<file path="src/rtl/cpu_pkg.sv">
`default_nettype none
// ============================================================================
//  Module      : cpu_pkg
//  Description : Definitions shared by the fetch unit and the multicycle
//                control unit: fetch FSM state encoding, instruction-register
//                field positions and opcode/funct constants.
//  Revision    : 1.0  initial release
// ============================================================================
package cpu_pkg;

    // Fetch FSM states (2-bit encoding)
    typedef enum logic [1:0] {
        S_IDLE = 2'b00,
        S_READ = 2'b01,
        S_WAIT = 2'b10
    } fetch_state_t;

    // Memory latency counter width (latency range 1..7)
    localparam int c_CNT_W = 3;

    // Instruction-register field bit positions
    localparam int c_OPCODE_HI = 31;
    localparam int c_OPCODE_LO = 26;
    localparam int c_RS_HI     = 25;
    localparam int c_RS_LO     = 21;
    localparam int c_RT_HI     = 20;
    localparam int c_RT_LO     = 16;
    localparam int c_RD_HI     = 15;
    localparam int c_RD_LO     = 11;
    localparam int c_SHAMT_HI  = 10;
    localparam int c_SHAMT_LO  = 6;
    localparam int c_FUNCT_HI  = 5;
    localparam int c_FUNCT_LO  = 0;
    localparam int c_IMM_HI    = 15;
    localparam int c_JADDR_HI  = 25;

    // Opcode constants
    localparam logic [5:0] c_OP_RTYPE = 6'b000000;
    localparam logic [5:0] c_OP_J     = 6'b000010;
    localparam logic [5:0] c_OP_JAL   = 6'b000011;
    localparam logic [5:0] c_OP_BEQ   = 6'b000100;
    localparam logic [5:0] c_OP_BNE   = 6'b000101;
    localparam logic [5:0] c_OP_ADDI  = 6'b001000;
    localparam logic [5:0] c_OP_LW    = 6'b100011;
    localparam logic [5:0] c_OP_SW    = 6'b101011;

    // R-type funct constants
    localparam logic [5:0] c_FN_SLL   = 6'b000000;
    localparam logic [5:0] c_FN_JR    = 6'b001000;
    localparam logic [5:0] c_FN_ADD   = 6'b100000;
    localparam logic [5:0] c_FN_SUB   = 6'b100010;
    localparam logic [5:0] c_FN_AND   = 6'b100100;
    localparam logic [5:0] c_FN_OR    = 6'b100101;
    localparam logic [5:0] c_FN_SLT   = 6'b101010;

endpackage
`default_nettype wire

</file>
<file path="src/rtl/instr_fetch_unit_pc_reg.sv">
`default_nettype none
// ============================================================================
//  Module      : pc_reg
//  Description : 32-bit program counter with direct load (idle), deferred
//                redirect (fetch in flight) and increment-by-4 at capture.
//  Ports       : clk, reset         - clock, synchronous active-high reset
//                redirect           - accepted PC load this cycle
//                redirect_pc        - load target (already word aligned)
//                busy               - a fetch is in flight
//                capture            - instruction captured this cycle
//                pc / pc_plus4      - current PC and PC+4 (wraps mod 2^32)
//  Revision    : 1.0  initial release
// ============================================================================
module pc_reg
    import cpu_pkg::*;
#(
    parameter logic [31:0] RESET_PC = 32'h0000_0000
) (
    input  logic        clk,
    input  logic        reset,
    input  logic        redirect,
    input  logic [31:0] redirect_pc,
    input  logic        busy,
    input  logic        capture,
    output logic [31:0] pc,
    output logic [31:0] pc_plus4
);

    logic [31:0] r_pc;
    logic        r_pend_valid;
    logic [31:0] r_pend_pc;
    logic [31:0] w_pc_plus4;

    assign w_pc_plus4 = r_pc + 32'd4;

    always_ff @(posedge clk) begin
        if (reset) begin
            r_pc         <= RESET_PC;
            r_pend_valid <= 1'b0;
            r_pend_pc    <= 32'h0;
        end else if (capture) begin
            // A load arriving on the capture cycle is the most recent one,
            // so it beats any earlier pending target.
            if (redirect)
                r_pc <= redirect_pc;
            else if (r_pend_valid)
                r_pc <= r_pend_pc;
            else
                r_pc <= w_pc_plus4;
            r_pend_valid <= 1'b0;
        end else if (redirect) begin
            if (busy) begin
                r_pend_valid <= 1'b1;
                r_pend_pc    <= redirect_pc;
            end else begin
                r_pc <= redirect_pc;
            end
        end
    end

    assign pc       = r_pc;
    assign pc_plus4 = w_pc_plus4;

endmodule
`default_nettype wire

</file>
<file path="src/rtl/instr_fetch_unit.sv">
`default_nettype none
// ============================================================================
//  Module      : instr_fetch_unit
//  Description : Fetch stage. Sequences a fixed-latency instruction-memory
//                read, latches the word into IR and presents decoded fields
//                with a valid flag. Accepts PC redirects from control.
//  Ports       : clk, reset, fetch_req, pc_load, pc_next[31:0],
//                mem_rdata[31:0]  -> inputs
//                mem_addr, mem_rd, busy, ir_valid, opcode, rs, rt, rd, shamt,
//                funct, imm16, jaddr, pc_out, pc_plus4, misaligned -> outputs
//  Options     : FETCH_ALIGN_CHECK_EN - reject misaligned pc_load targets and
//                raise a sticky misaligned flag; otherwise targets are forced
//                to word alignment and misaligned is tied low.
//  Revision    : 1.0  initial release
// ============================================================================
module instr_fetch_unit
    import cpu_pkg::*;
#(
    parameter int unsigned  MEM_LATENCY = 1,
    parameter logic [31:0]  RESET_PC    = 32'h0000_0000
) (
    input  logic        clk,
    input  logic        reset,
    input  logic        fetch_req,
    input  logic        pc_load,
    input  logic [31:0] pc_next,
    input  logic [31:0] mem_rdata,
    output logic [31:0] mem_addr,
    output logic        mem_rd,
    output logic        busy,
    output logic        ir_valid,
    output logic [5:0]  opcode,
    output logic [4:0]  rs,
    output logic [4:0]  rt,
    output logic [4:0]  rd,
    output logic [4:0]  shamt,
    output logic [5:0]  funct,
    output logic [15:0] imm16,
    output logic [25:0] jaddr,
    output logic [31:0] pc_out,
    output logic [31:0] pc_plus4,
    output logic        misaligned
);

    fetch_state_t       r_state;
    fetch_state_t       w_state_next;
    logic [c_CNT_W-1:0] r_cnt;
    logic [31:0]        r_ir;
    logic               r_ir_valid;
    logic               w_capture;
    logic               w_busy;
    logic               w_redirect;
    logic [31:0]        w_redirect_pc;
    logic [31:0]        w_pc;

`ifdef FETCH_ALIGN_CHECK_EN
    logic r_misaligned;

    assign w_redirect    = pc_load && (pc_next[1:0] == 2'b00);
    assign w_redirect_pc = pc_next;

    always_ff @(posedge clk) begin
        if (reset)
            r_misaligned <= 1'b0;
        else if (pc_load && (pc_next[1:0] != 2'b00))
            r_misaligned <= 1'b1;
    end

    assign misaligned = r_misaligned;
`else
    logic w_unused_align_bits;

    assign w_unused_align_bits = ^pc_next[1:0];
    assign w_redirect          = pc_load;
    assign w_redirect_pc       = {pc_next[31:2], 2'b00};
    assign misaligned          = 1'b0;
`endif

    // ------------------------------------------------------------------
    // FSM: state register
    // ------------------------------------------------------------------
    always_ff @(posedge clk) begin
        if (reset)
            r_state <= S_IDLE;
        else
            r_state <= w_state_next;
    end

    // ------------------------------------------------------------------
    // FSM: next state and strobes
    // ------------------------------------------------------------------
    always_comb begin
        w_state_next = r_state;
        w_capture    = 1'b0;
        mem_rd       = 1'b0;
        w_busy       = 1'b0;
        case (r_state)
            S_IDLE: begin
                if (fetch_req)
                    w_state_next = S_READ;
            end
            S_READ: begin
                mem_rd = 1'b1;
                w_busy = 1'b1;
                // Single-cycle memory: data is sampled at the end of the
                // strobe cycle.
                if (MEM_LATENCY == 1) begin
                    w_capture    = 1'b1;
                    w_state_next = S_IDLE;
                end else begin
                    w_state_next = S_WAIT;
                end
            end
            S_WAIT: begin
                w_busy = 1'b1;
                // Count reaching zero on this edge means data is valid now.
                if (r_cnt == c_CNT_W'(1)) begin
                    w_capture    = 1'b1;
                    w_state_next = S_IDLE;
                end
            end
            default: begin
                w_state_next = S_IDLE;
            end
        endcase
    end

    // ------------------------------------------------------------------
    // Latency counter, IR and valid flag
    // ------------------------------------------------------------------
    always_ff @(posedge clk) begin
        if (reset) begin
            r_cnt      <= '0;
            r_ir       <= 32'h0;
            r_ir_valid <= 1'b0;
        end else begin
            if (r_state == S_READ) begin
                r_cnt      <= c_CNT_W'(MEM_LATENCY - 1);
                r_ir_valid <= 1'b0;
            end else if (r_state == S_WAIT) begin
                r_cnt <= r_cnt - c_CNT_W'(1);
            end
            if (w_capture) begin
                r_ir       <= mem_rdata;
                r_ir_valid <= 1'b1;
            end
        end
    end

    // ------------------------------------------------------------------
    // Program counter
    // ------------------------------------------------------------------
    pc_reg #(
        .RESET_PC (RESET_PC)
    ) u_pc_reg (
        .clk         (clk),
        .reset       (reset),
        .redirect    (w_redirect),
        .redirect_pc (w_redirect_pc),
        .busy        (w_busy),
        .capture     (w_capture),
        .pc          (w_pc),
        .pc_plus4    (pc_plus4)
    );

    assign pc_out   = w_pc;
    assign mem_addr = w_pc;
    assign busy     = w_busy;
    assign ir_valid = r_ir_valid;

    // Decoded fields are plain slices of IR
    assign opcode = r_ir[c_OPCODE_HI:c_OPCODE_LO];
    assign rs     = r_ir[c_RS_HI:c_RS_LO];
    assign rt     = r_ir[c_RT_HI:c_RT_LO];
    assign rd     = r_ir[c_RD_HI:c_RD_LO];
    assign shamt  = r_ir[c_SHAMT_HI:c_SHAMT_LO];
    assign funct  = r_ir[c_FUNCT_HI:c_FUNCT_LO];
    assign imm16  = r_ir[c_IMM_HI:0];
    assign jaddr  = r_ir[c_JADDR_HI:0];

endmodule
`default_nettype wire

</file>
<file path="config.mk">
export PLATFORM = asap7
export DESIGN_NAME = instr_fetch_unit
export DESIGN_NICKNAME = d
export VERILOG_FILES = /design/src/rtl/cpu_pkg.sv /design/src/rtl/instr_fetch_unit_pc_reg.sv /design/src/rtl/instr_fetch_unit.sv
export SDC_FILE = /design/constraint.sdc
export NUM_CORES = 1
export LEC_CHECK = 0
export BUFFER_PORTS_ARGS = -buffer_cell BUFx2_ASAP7_75t_R
export CAP_MARGIN = 30
export CORE_MARGIN = 1
export CORE_UTILIZATION = 55
export CORNER = TC
export DETAILED_ROUTE_END_ITERATION = 8
export PLACE_DENSITY_LB_ADDON = 0.15
export SLEW_MARGIN = 10
export SYNTH_ARGS = -nofsm -noshare
export SYNTH_HDL_FRONTEND = slang
export SYNTH_HIERARCHICAL = 1
export SYNTH_MINIMUM_KEEP_SIZE = 0
export SYNTH_SLANG_ARGS = --single-unit
export TNS_END_PERCENT = 100
</file>
<file path="constraint.sdc">
# times in ps, capacitances in fF
create_clock -name clk -period 960 [get_ports clk]
set_input_delay 96 -clock clk [delete_from_list [all_inputs] [get_ports clk]]
set_output_delay 96 -clock clk [all_outputs]
set_load 5 [all_outputs]
</file>
==> reports/metrics.sh <==
CLOCK_TREE_FROM_TRITONCTS='done'
SYNTH_FF_TYPE='DFFHQNx1_ASAP7_75t_R'
RUN_STATUS='completed'
VIAS_IN_THE_FIRST_GLOBAL_ROUTE=5977
ROWS=44
DRC_VIOLATION_COUNT_AFTER_ROUTING=0
LAYOUT.CELLS.NON_FILLER=882
CTSRESIZECOUNT=0
CLOCK_SKEW_PS=4.07
DETAIL_ROUTE.WIRELENGTH.M2_MICRONS=654
WORST_SLACK_PS=409
GR-USAGE-ALL-LAYERS=0.110
MAX_SLEW.WORST_PIN.SLEW_PS=204
INITIAL_UTILIZATION=0.558
DR_TOTAL_VIAS=6328
FP.DIEAREA_SQ_UM=196
YOSYSWARNINGS=33
DRT-TOTAL-WL_MM=1.83
CTS_ROOT_BUFFER='BUFx4_ASAP7_75t_R'
WORSTSETUPPATHTYPE='flop to primary output'
CAP_VIOLATIONS=0
NETS=857
ASYNC_FLOP_SHARE=0
HOLD_PATH_CLASS='input port to flop'
FINAL-HOLD-VIOLATION-COUNT=0
GP_CONGESTION=0.558
GRT_MAX_DEGREE=65
PORTBUFFERS=238
DETAILEDPLACE.WORSTSLACK_PS=489
TOTAL_POWER_W=0.000308
PORTS_PLACED_ON_THE_BOUNDARY=242
DIE_H_MICRONS=14.0
START_KIND='flop'
VDD_IR_DROP_MAX_V=0.00110
P_LEAK_nW=83.8
CTS.REPAIR_TIMING.SETUP_BUFFER_COUNT=0
FINAL_LAYOUT_SIZE_SUFFIX_GT1_FRAC=0.539
SYN_TO_FINAL_GROWTH_PCT=17.3
ANTENNA_CELLS=0
FLOORPLAN.CORE_AREA_SQ_UM=142
VIAS_PER_CELL=7.17
PATH_CLK_SLEW_PS=28
DR_WL_M4_MICRONS=215
YOSYS_REG_BITS=99
SYNTH_AREA_LEADER_CELL='DFFHQNx1_ASAP7_75t_R'
SYNTH.CELL_AREA_SQ_UM=79.1
MAXSLEWVIOLCOUNT=0
DRT_ITER0_MARKERS=120
FIRSTDRTPASSITERS=4
M3_WIRELENGTH_MICRONS=795
YOSYS-TOP-CELLS-COUNT='BUFx2_ASAP7_75t_R (113), DFFHQNx1_ASAP7_75t_R (99), OA211x2_ASAP7_75t_R (91), INVx1_ASAP7_75t_R (89), NAND2x1_ASAP7_75t_R (51)'
MAXCLOCKFREQUENCY_MHz=1820
SLEW-LIMIT-HEADROOM=0.363
LAYOUT_WORST_PATH_CYCLE_SHARE=0.574
OVERALL_OVERFLOW_REMAINING_AFTER_GLOBAL_ROUTE=0
RSZ0062_AT_GRT='no'
CP_DATA_ARRIVAL_TIME_PS=455
SYNTHCELLS=649
TOTALNEGATIVESETUPSLACK_PS=0
LARGEST_CELLS_BY_AREA_AFTER_SYNTHESIS='DFFHQNx1_ASAP7_75t_R (37%), OA211x2_ASAP7_75t_R (13%), BUFx2_ASAP7_75t_R (10%)'
POST_DETAILED_ROUTE_WIRELENGTH_PER_CELL_MICRONS=2.08
CTS.SINKS=99
FINAL.FILL_COUNT=789
SYNTHDISTINCTLIBCELLS=30
MIN_PERIOD_PS=551
PLACE_INST=866
SYNTH.AVG_CELL_AREA_SQ_UM=0.122
WORST_SETUP_PATH_END_KIND='primary output'
DIE_X_MICRONS=14.0
GRT_FIRST_PASS_WIRELENGTH_MM=2.79
HTREE_LEVELS=3
P_PER_AREA_nW_PER_UM2=3330
CP.REQUIRED_PS=864
TRITONCTS.NUM_BUFFERS=9
ANTENNA_VIOLATING_NETS_POST_ROUTE=0
POST-DP-HPWL_MM=1.38
YOSYS.AREA.TOP_TYPE_SHARE=0.365
SKEW_PAIR_LATE_INSERTION_DELAY_PS=66
FINAL-SETUP-VIOL-COUNT=0
CTS_HOLD_BUF=0
MAX-CLOCK-PATH-BUFFERS=2
SYNTH_SEQUENTIAL_AREA_RATIO=0.365
YOSYSMOSTFREQUENTCELL='BUFx2_ASAP7_75t_R'
CRIT_FANOUT=13
worst max-delay path: stages, from the launching register on:
cell	delay (ps)
DFFHQNx1_ASAP7_75t_R	75
OR5x1_ASAP7_75t_R	61
OR4x1_ASAP7_75t_R	84
OR4x1_ASAP7_75t_R	63
OR3x1_ASAP7_75t_R	40
XNOR2x2_ASAP7_75t_R	32
BUFx2_ASAP7_75t_R	27
cell type report:
type                            count  area [sq um]  share of cell area
Timing Repair Buffer              243          17.9               0.193
Clock inverter                      2         0.146             0.00157
Multi-Input combinational cell    341          37.3               0.402
Tie cell                            5         0.219             0.00236
Tap cell                           88          2.57              0.0277
Inverter                           90          3.97              0.0428
Sequential cell                    99          28.9               0.311
Clock buffer                       14          1.76              0.0190
stage by stage:
stage,util,hold slack (ps),cell area (sq um)
6_report,0.654,44.0,92.7
5_1_grt,0.654,38.7,92.7
4_1_cts,0.654,41.7,92.7
3_5_place_dp,0.640,59.3,90.8
3_3_place_gp,0.638,62.2,90.5
2_1_floorplan,-,56.4,79.2
power by group:
| group | switching (W) | internal [W] | leakage (nW) |
|---|---|---|---|
| Combinational | 0.0000571 | 0.0000377 | 59.2 |
| Sequential | 0.00000638 | 0.000132 | 22.2 |
| Clock | 0.0000405 | 0.0000346 | 2.42 |
path summary, 6_finish.rpt:
check	depth (start not counted)	end	start	slack (ps)
worst max-delay path	6	pc_plus4[28]	u_pc_reg/pc[2]	409
worst min-delay path	2	r_state[0]	fetch_req	44
worst max register to register	7	u_pc_reg/pc[21]	r_state[0]	505
worst min register to register	1	u_pc_reg/pc[1]	u_pc_reg/pc[1]	60
layer usage:
metal  up-vias  global-route usage  share of wire
M1        2401                   -              -
M2        3272               0.244           0.36
M3         489               0.190           0.43
M4         166              0.0408           0.12
M5           0              0.0719          0.092
M6           0                   0              0
M7           -                   0              0
logic make-up after synthesis:
family	share of synthesized area
buf+inv	0.163
compound gates	0.276
simple gates	0.159
flops	0.365
xor+xnor	0.0367
other cells	0.000553
cell usage in the layout, fill, tap and decap left out, drive strengths merged, types with 3 or more instances in the layout:
master and count:
BUF 257, DFFHQN 99, INV 92, OA211 91, NAND2 51, OR2 39, AO21 31, AO221 22
XNOR2 17, OA21 15, OR3 15, NOR2 11, OR4 9, AOI21 8, AND2 6, AOI221 6
TIELO 5, AOI211 5, AND3 4, OAI21 4, OR5 3
(Power assumes the default switching activity.)
